`config.mk`:
```
export PLATFORM = ihp-sg13g2
export DESIGN_NAME = spi_real_flat
export DESIGN_NICKNAME = d
export VERILOG_FILES = /design/src/rtl/spi_real_if.sv /design/src/rtl/spi_real.sv /design/src/flat_wrapper.sv
export SDC_FILE = /design/constraint.sdc
export NUM_CORES = 1
export LEC_CHECK = 0
export ABC_AREA = 0
export BUFFER_PORTS_ARGS = -buffer_cell sg13g2_buf_2
export CAP_MARGIN = 0
export CORE_UTILIZATION = 33
export DETAILED_ROUTE_END_ITERATION = 7
export GPL_TIMING_DRIVEN = 0
export HOLD_SLACK_MARGIN = 0.1
export REMOVE_ABC_BUFFERS = 1
export SLEW_MARGIN = 20
export SYNTH_ARGS = -nofsm -noshare
export SYNTH_HDL_FRONTEND = slang
export SYNTH_SLANG_ARGS = --single-unit
```
`constraint.sdc`:
```
create_clock -name sclk -period 1.8 [get_ports sclk]
set_input_delay 0.36 -clock sclk [delete_from_list [all_inputs] [get_ports sclk]]
set_output_delay 0.36 -clock sclk [all_outputs]
set_load 0.1 [all_outputs]
```
`src/rtl/spi_real_if.sv`:
```
// Bus bundle for the write-only serial configuration port: serial data in, config state out.
// The controller side drives serial_in; the port side drives the config outputs.
interface spi_real_if;
    logic       serial_in;
    logic [7:0] load_cnt_ser;
    logic [2:0] select_reg;
    logic [7:0] trigger_channel_mask;
    logic [7:0] instruction;
    logic [7:0] mode;

    modport master (
        output serial_in,
        input  load_cnt_ser, select_reg, trigger_channel_mask, instruction, mode
    );

    modport slave (
        input  serial_in,
        output load_cnt_ser, select_reg, trigger_channel_mask, instruction, mode
    );
endinterface

```
`src/rtl/spi_real.sv`:
```
// Write-only serial config port: LSB-first bytes on sclk, first byte selects a register
// address, following bytes write config registers with address auto-increment.
module spi_real (
    input logic       sclk,
    input logic       rst,
    spi_real_if.slave bus
);
    typedef enum logic {S_ADDR, S_DATA} state_t;

    state_t     state, state_nxt;
    logic [7:0] shift_q;
    logic [2:0] bit_cnt;
    logic [7:0] byte_val;
    logic       byte_done;

    logic [2:0] select_nxt;
    logic [7:0] cnt_nxt;
    logic [7:0] mask_nxt;
    logic [7:0] instr_nxt;
    logic [7:0] mode_nxt;

    // The byte completing on this edge includes the bit being sampled right now.
    assign byte_val  = {bus.serial_in, shift_q[7:1]};
    assign byte_done = (bit_cnt == 3'd7);

    always_comb begin
        state_nxt  = state;
        select_nxt = bus.select_reg;
        cnt_nxt    = bus.load_cnt_ser;
        mask_nxt   = bus.trigger_channel_mask;
        instr_nxt  = bus.instruction;
        mode_nxt   = bus.mode;
        if (byte_done) begin
            case (state)
                S_ADDR: begin
                    select_nxt = byte_val[2:0];
                    state_nxt  = S_DATA;
                end
                S_DATA: begin
                    // Addresses 0 and 4-7 have no register; the byte is still counted.
                    case (bus.select_reg)
                        3'd1:    mask_nxt  = byte_val;
                        3'd2:    instr_nxt = byte_val;
                        3'd3:    mode_nxt  = byte_val;
                        default: ;
                    endcase
                    select_nxt = bus.select_reg + 3'd1;
                    cnt_nxt    = bus.load_cnt_ser + 8'd1;
                end
                default: state_nxt = S_ADDR;
            endcase
        end
    end

    always_ff @(posedge sclk or posedge rst) begin
        if (rst) begin
            state                    <= S_ADDR;
            shift_q                  <= 8'd0;
            bit_cnt                  <= 3'd0;
            bus.select_reg           <= 3'd0;
            bus.load_cnt_ser         <= 8'd0;
            bus.trigger_channel_mask <= 8'd0;
            bus.instruction          <= 8'd0;
            bus.mode                 <= 8'd0;
        end else begin
            state                    <= state_nxt;
            shift_q                  <= byte_val;
            bit_cnt                  <= bit_cnt + 3'd1;
            bus.select_reg           <= select_nxt;
            bus.load_cnt_ser         <= cnt_nxt;
            bus.trigger_channel_mask <= mask_nxt;
            bus.instruction          <= instr_nxt;
            bus.mode                 <= mode_nxt;
        end
    end
endmodule

```
`src/flat_wrapper.sv`:
```
// flat-port wrapper written by rule: the top's interface ports become plain ports
module spi_real_flat 
  (sclk, rst, bus_serial_in, bus_load_cnt_ser, bus_select_reg, bus_trigger_channel_mask, bus_instruction, bus_mode);
  spi_real_if bus_i ();
  input logic sclk;
  input logic rst;
  input wire logic [$bits(bus_i.serial_in)-1:0] bus_serial_in;
  output wire logic [$bits(bus_i.load_cnt_ser)-1:0] bus_load_cnt_ser;
  output wire logic [$bits(bus_i.select_reg)-1:0] bus_select_reg;
  output wire logic [$bits(bus_i.trigger_channel_mask)-1:0] bus_trigger_channel_mask;
  output wire logic [$bits(bus_i.instruction)-1:0] bus_instruction;
  output wire logic [$bits(bus_i.mode)-1:0] bus_mode;
  assign bus_i.serial_in = bus_serial_in;
  assign bus_load_cnt_ser = bus_i.load_cnt_ser;
  assign bus_select_reg = bus_i.select_reg;
  assign bus_trigger_channel_mask = bus_i.trigger_channel_mask;
  assign bus_instruction = bus_i.instruction;
  assign bus_mode = bus_i.mode;
  spi_real u_core (.sclk(sclk), .rst(rst), .bus(bus_i));
endmodule
```
==> results of run 1 <==
-- area by class of cell --
cell class	count	area (um^2)
Fill cell	553	5560
Sequential cell	46	2250
Multi-Input combinational cell	67	925
Timing Repair Buffer	50	430
Clock buffer	9	131
Inverter	7	38.1
Clock inverter	2	10.9
-- stage by stage --
stage                     area, um^2  total power [W]
after floorplan                 3220          0.00189
after global placement          3550          0.00198
after detailed placement        3650          0.00199
after CTS                       3790          0.00239
after global routing            3790          0.00244
final                           3790          0.00237
-- cell families after synthesis --
family / synth area share [%]
AOI/OAI and AO/OA: 2.01
xor gates and xnor gates: 4.46
buffers and inverters: 2.29
DFF: 69.3
muxes: 13.4
and+or+nand+nor: 8.59
-- how the worst min path moves through the flow --
| stage | startpoint | endpoint | slack, ns | depth (start not counted) |
|---|---|---|---|---|
| detailed placement | u_core.shift_q[7] | u_core.shift_q[6] | 0.22 | 0 |
| global placement | u_core.shift_q[6] | u_core.shift_q[5] | 0.22 | 0 |
| finish | u_core.shift_q[7] | u_core.shift_q[6] | 0.23 | 0 |
| CTS | bus_serial_in | u_core.shift_q[7] | 0.23 | 1 |
| floorplan | u_core.shift_q[4] | u_core.shift_q[3] | 0.21 | 0 |
| global route | bus_serial_in | u_core.shift_q[7] | 0.21 | 1 |
-- metal layers --
metal / routed length, um / global-route usage (%) / part of all wire (%)
Metal2: 2970 / 10.6 / 56
Metal3: 2250 / 6.83 / 42
Metal4: 128 / 0 / 2.4
Metal5: 0 / 0 / 0
-- cells in the mapped netlist --
| master | number | area share (%) |
|---|---|---|
| sg13g2_xnor2_1 | 5 | 2.2 |
| sg13g2_a22oi_1 | 2 | 0.67 |
| sg13g2_buf_1 | 3 | 0.67 |
| sg13g2_nand4_1 | 1 | 0.33 |
| sg13g2_nor4_1 | 3 | 1.0 |
| sg13g2_and3_1 | 1 | 0.39 |
| sg13g2_dfrbpq_1 | 46 | 69 |
| sg13g2_nand3b_1 | 1 | 0.39 |
| sg13g2_mux2_1 | 24 | 13 |
| sg13g2_nand2b_1 | 2 | 0.56 |
| sg13g2_a21o_1 | 2 | 0.78 |
| sg13g2_xor2_1 | 5 | 2.2 |
| sg13g2_o21ai_1 | 2 | 0.56 |
| sg13g2_nor2_1 | 1 | 0.22 |
| sg13g2_nor4_2 | 2 | 1.3 |
| sg13g2_nor3_2 | 1 | 0.50 |
| sg13g2_nand2_1 | 6 | 1.3 |
| sg13g2_inv_1 | 7 | 1.2 |
| sg13g2_buf_4 | 1 | 0.45 |
| sg13g2_nand3_1 | 7 | 2.0 |
| sg13g2_nor3_1 | 2 | 0.56 |
-- power by group --
part | internal (W) | total, W | switching [W]
clock | 0.000187 | 0.000396 | 0.000209
sequential | 0.00148 | 0.00152 | 0.0000378
combinational | 0.0000901 | 0.000451 | 0.000361
total | 0.00176 | 0.00237 | 0.000608
==> implementation parameters, run 1 <==
Parameter                              Value

Run status
  Run status    complete, no violations

Pwr
  Static leakage power    approximately 370 nW
  Max rail drop VDD    7040 uV
  Pwr/cell area    625 nW/um^2

Clocking
  Number of buffers inserted by post-CTS setup repair    0
  Number of clock buffers inserted by TritonCTS    9
  TritonCTS sink count    46
  Post-CTS sizing    0
  Clock tree from TritonCTS    done
  Later-pin clock latency in the skew report    between 0.2 and 0.25 ns
  Cts-stage hold buffer count    0
  Root buffer cell    sg13g2_buf_4
  Maximum number of buffers from clock root to sink    2
  Clock transition at the registers of the reported paths    0.04 ns
  CTS H-Tree Depth    3

GRT
  Total track usage    4.25%
  Via count of the first global-routing pass    1140
  Largest net degree at the start of global routing    9
  Antenna violations before repair    0
  Final global-route overflow total    0
  First-pass GRT wire length    8050 um

Flow run
  Max_cap viols    0

Setup path
  Length in cells of the worst reg-to-reg path    5
  Largest stage delay, worst path    0.49 ns
  Reg-to-reg endpoint    u_core.bus.trigger_channel_mask[6]
  Crit-path cells    buf_1 > buf_1 > nand2b_1 > nor4_2 > mux2_1
  Crit Path Category    flop to flop
  Cell family contributing the most delay on the critical path    simple AND/OR/NAND/NOR gates
  Crit path top cell by count    sg13g2_buf_1
  Slowest library cell on the worst path    sg13g2_nor4_2
  Worst R2R Start    u_core.state
  Critical path startpoint    u_core.state
  Reg-to-reg slack, setup    0.25 ns
  Startpoint Class    flop
  Endpoint kind of the worst setup timing path    flop
  Critical Path Sink    u_core.bus.trigger_channel_mask[6]
  Crit path depth    5
  Worst path required time    1.91 ns
  Signal arrival time at the worst endpoint    1.66 ns
  Worst path bufs/invs    2
  Critical Path Fanout Max    8

Cells and area
  Most used cells in the layout excluding fill and tap cells    46 x sg13g2_dfrbpq_1, 37 x sg13g2_buf_2, 24 x sg13g2_mux2_1
  Leading cell type in the layout, fill and taps excluded    sg13g2_dfrbpq_1
  Area added between synthesis and finish    16.5%
  Final non-filler cell total    181
  Net count of the finished layout    between 150 and 200
  Count of antenna diodes in the layout    0
  Layout cell share with drive strength beyond 1    27.1%
  Core utilization of the finished layout    around two fifths

Synth
  Sequential element share of the synthesized area    between 60% and 70%
  Number of warnings reported in the yosys synthesis log    1
  Synthesized flop and latch total    46
  Mean instance size in the synthesized netlist    between 20 and 30 um^2
  Combined area of all synthesized cells    around 3300 um^2
  Library cells used by synthesis    21
  Cells after Synth    approximately 120

Floorplanning
  Die area    between 15000 and 20000 um^2
  Horizontal die dimension    approximately 130 um
  Area of the core    9340 um^2
  Initial core utilization    34.8%
  Number of placement rows    25
  Num ports    38
  Well-tap cell count    0
  Die Y-Extent    134 um

Route
  DRC Markers    0
  Number of detailed-routing iterations run before antenna repair    4
  Post-DR wirelength/cell    slightly below 30 um
  Average vias per placed instance    5.98
  Via total after detailed routing    1082
  Final WL    5350 um
  DRT antenna net count    0
  Iteration-0 DRC count of the detailed router    95

STA
  Highest clock rate    between 600 and 700 MHz
  RSZ-0062 raised after global routing    false
  Worst-case clock skew    0.00347 ns
  Summed negative setup slack over all endpoints    0 ns
  Period utilization    85.9%
  Number of setup violations in the final report    0
  Clock period minus worst slack    1.55 ns
  Relative slew slack    76.9%
  Final Hold Slack    roughly 0.23 ns
  Max-fanout violation count    0
  Measured slew at the worst slew-check pin    0.579 ns
  Hold violation count in the final report    0
  Max-slew violation total from the final report    0
  Least setup slack across all paths after layout    0.254 ns

Placed design
  Pre-CTS worst setup slack    0.253 ns
  HPWL reported at the end of detailed placement    4140 um
  Placer Congestion    approximately 0.47
  Port Buffers    37
  Placed insts    170

Min path
  Type of the worst min-delay path    flop to flop
Note: power is estimated with default switching activity, not from simulation.
==> inputs of run 2 (changes only) <==
==> constraint.sdc (replaced) <==
create_clock -name sclk -period 1.8 [get_ports sclk]
set_input_delay 0 -clock sclk [delete_from_list [all_inputs] [get_ports sclk]]
set_output_delay 0 -clock sclk [all_outputs]
set_load 0.1 [all_outputs]
==> run 2 against run 1 <==
Effect of this change: critical endpoint unchanged; clock-buffer cell count stayed put; sequential power hardly changed; hold slack worse by 0.12 ns; die area unchanged; clock power about the same.
==> implementation parameters, run 2 (synthesis results as in run 1) <==
Parameter                              Value

Route
  Total Metal3 wirelength after detailed routing    2250 um
  Number of detailed-routing iterations run before antenna repair    4
  Final WL    5350 um
  Via total after detailed routing    approximately 1100
  Average vias per placed instance    5.96
  Iteration-0 DRC count of the detailed router    95
  DRT antenna net count    0
  Metal4 layer wire length in the routed design    122 um
  Wire length the detailed router placed on Metal2    ~3000 um
  Top sig layer    Metal4
  DRC Markers    0
  Post-DR wirelength/cell    between 20 and 30 um

STA
  Period utilization    86.2%
  Worst-case clock skew    about 0.0034 ns
  Measured slew at the worst slew-check pin    0.579 ns
  Relative slew slack    about three quarters
  RSZ-0062 raised after global routing    false
  Clock period minus worst slack    between 1.5 and 2 ns
  Highest clock rate    645 MHz
  Max-fanout violation count    0
  Hold violation count in the final report    0
  Summed negative setup slack over all endpoints    0 ns
  Number of setup violations in the final report    0
  Max-slew violation total from the final report    0

Clocking
  Clock tree from TritonCTS    done
  CTS H-Tree Depth    3
  Clock transition at the registers of the reported paths    0.04 ns
  TritonCTS sink count    46
  Number of clock buffers inserted by TritonCTS    9
  Later-pin clock latency in the skew report    0.23 ns
  Maximum number of buffers from clock root to sink    2
  Root buffer cell    sg13g2_buf_4

Pwr
  Int Power    0.00176 W
  Pwr/cell area    ~620 nW/um^2
  Max rail drop VDD    slightly above 7000 uV
  Combinational share of power    19.1%
  Net load switching power    0.000608 W
  Fraction of power spent switching nets    about a quarter
  Portion of total power attributed to the clock network    16.7%
  Static leakage power    369 nW
  Sequential cell fraction of total power    64.2%

Cells and area
  Net count of the finished layout    185
  Number of inserted filler cells in the final layout    551
  Most used cells in the layout excluding fill and tap cells    46 x sg13g2_dfrbpq_1, 37 x sg13g2_buf_2, 24 x sg13g2_mux2_1
  Layout cell share with drive strength beyond 1    between 20% and 30%
  Core utilization of the finished layout    just over 40%
  Leading cell type in the layout, fill and taps excluded    sg13g2_dfrbpq_1
  Area added between synthesis and finish    17.0%
  Count of antenna diodes in the layout    0

Setup path
  Worst path required time    1.91 ns
  Reg-to-reg slack, setup    0.25 ns
  Signal arrival time at the worst endpoint    1.66 ns
  Reg-to-reg endpoint    u_core.bus.trigger_channel_mask[6]
  Startpoint Class    flop
  Length in cells of the worst reg-to-reg path    5
  Worst R2R Start    u_core.state
  Crit Path Category    flop to flop
  Critical Path Fanout Max    8
  Endpoint kind of the worst setup timing path    flop

Floorplanning
  Die area    between 15000 and 20000 um^2
  Die Y-Extent    134 um
  Well-tap cell count    0
  Area of the core    9340 um^2
  Number of placement rows    25
  Initial core utilization    34.8%
  Num ports    38
  Horizontal die dimension    134 um

GRT
  First-pass GRT wire length    8060 um
  Via count of the first global-routing pass    1146
  Antenna violations before repair    0
  Final global-route overflow total    0
  Total track usage    4.26%
  Largest net degree at the start of global routing    9

Min path
  Type of the worst min-delay path    input pin to async pin

Run status
  Run status    complete, no violations

Placed design
  Placer Congestion    0.469
  HPWL reported at the end of detailed placement    between 4000 and 5000 um
  Port Buffers    37

Flow run
  Max_cap viols    0
run 2: cell count changes in the layout (fill, tap and decap cells not counted), sizes merged:
cell / previous run / this run
dlygate4sd3: 0 / 1
run 2: per-stage QoR:
stage | cell area, um^2 | hold slack [ns] | setup WS (ns) | power (W) | cells
after CTS | 3800 | 0.131 | 0.241 | 0.00239 | 182
after floorplan | 3220 | 0.0322 | 0.422 | 0.00189 | 120
final | 3800 | 0.113 | 0.249 | 0.00237 | 182
after detailed placement | 3650 | 0.115 | 0.253 | 0.00199 | 170
after global placement | 3550 | 0.109 | 0.120 | 0.00198 | 157
after global routing | 3800 | 0.150 | 0.133 | 0.00244 | 182
run 2: per-layer routing:
metal	vias to the layer above	track usage (%)
Metal1	584	-
Metal3	20	6.85
Metal4	0	0
Metal2	481	10.6
Metal5	-	0
run 2: repair_timing:
item	CTS	global route
endpoints found under the hold margin	4	0
setup buffers	0	0
gates resized for setup	0	0
hold buffers	1	0
run 2: cell type report:
type | count | area [um^2] | share of cell area, %
clock inverters | 2 | 10.9 | 0.286
multi-input cells | 67 | 925 | 24.3
clock buffers | 9 | 131 | 3.43
repair buffers | 51 | 446 | 11.7
flip-flops and latches | 46 | 2250 | 59.2
inverters | 7 | 38.1 | 1.00
run 2: worst max-delay path: stages, from the launching register on:
cell and delay [ns]:
sg13g2_dfrbpq_1 0.18, sg13g2_buf_1 0.13, sg13g2_buf_1 0.19, sg13g2_nand2b_1 0.18, sg13g2_nor4_2 0.49, sg13g2_mux2_1 0.27
run 2: worst max path at each step:
stage                             start  cells past startpoint                                 end  slack (ns)
2_1_floorplan  u_core.bus.select_reg[0]                      3  u_core.bus.trigger_channel_mask[0]        0.42
3_3_place_gp          u_core.bit_cnt[0]                      3           u_core.bus.instruction[7]        0.12
3_5_place_dp               u_core.state                      5  u_core.bus.trigger_channel_mask[0]        0.25
4_1_cts                    u_core.state                      5  u_core.bus.trigger_channel_mask[7]        0.24
5_1_grt                    u_core.state                      5           u_core.bus.instruction[2]        0.13
6_report                   u_core.state                      5  u_core.bus.trigger_channel_mask[6]        0.25
run 2: power by group through the flow:
| stage | logic (W) | registers, W | clock network, W |
|---|---|---|---|
| 6_report | 0.000453 | 0.00152 | 0.000396 |
| 5_1_grt | 0.000469 | 0.00153 | 0.000442 |
| 4_1_cts | 0.000457 | 0.00152 | 0.000410 |
| 3_5_place_dp | 0.000457 | 0.00153 | 0 |
| 3_3_place_gp | 0.000447 | 0.00153 | 0 |
| 2_1_floorplan | 0.0000618 | 0.00183 | 0 |
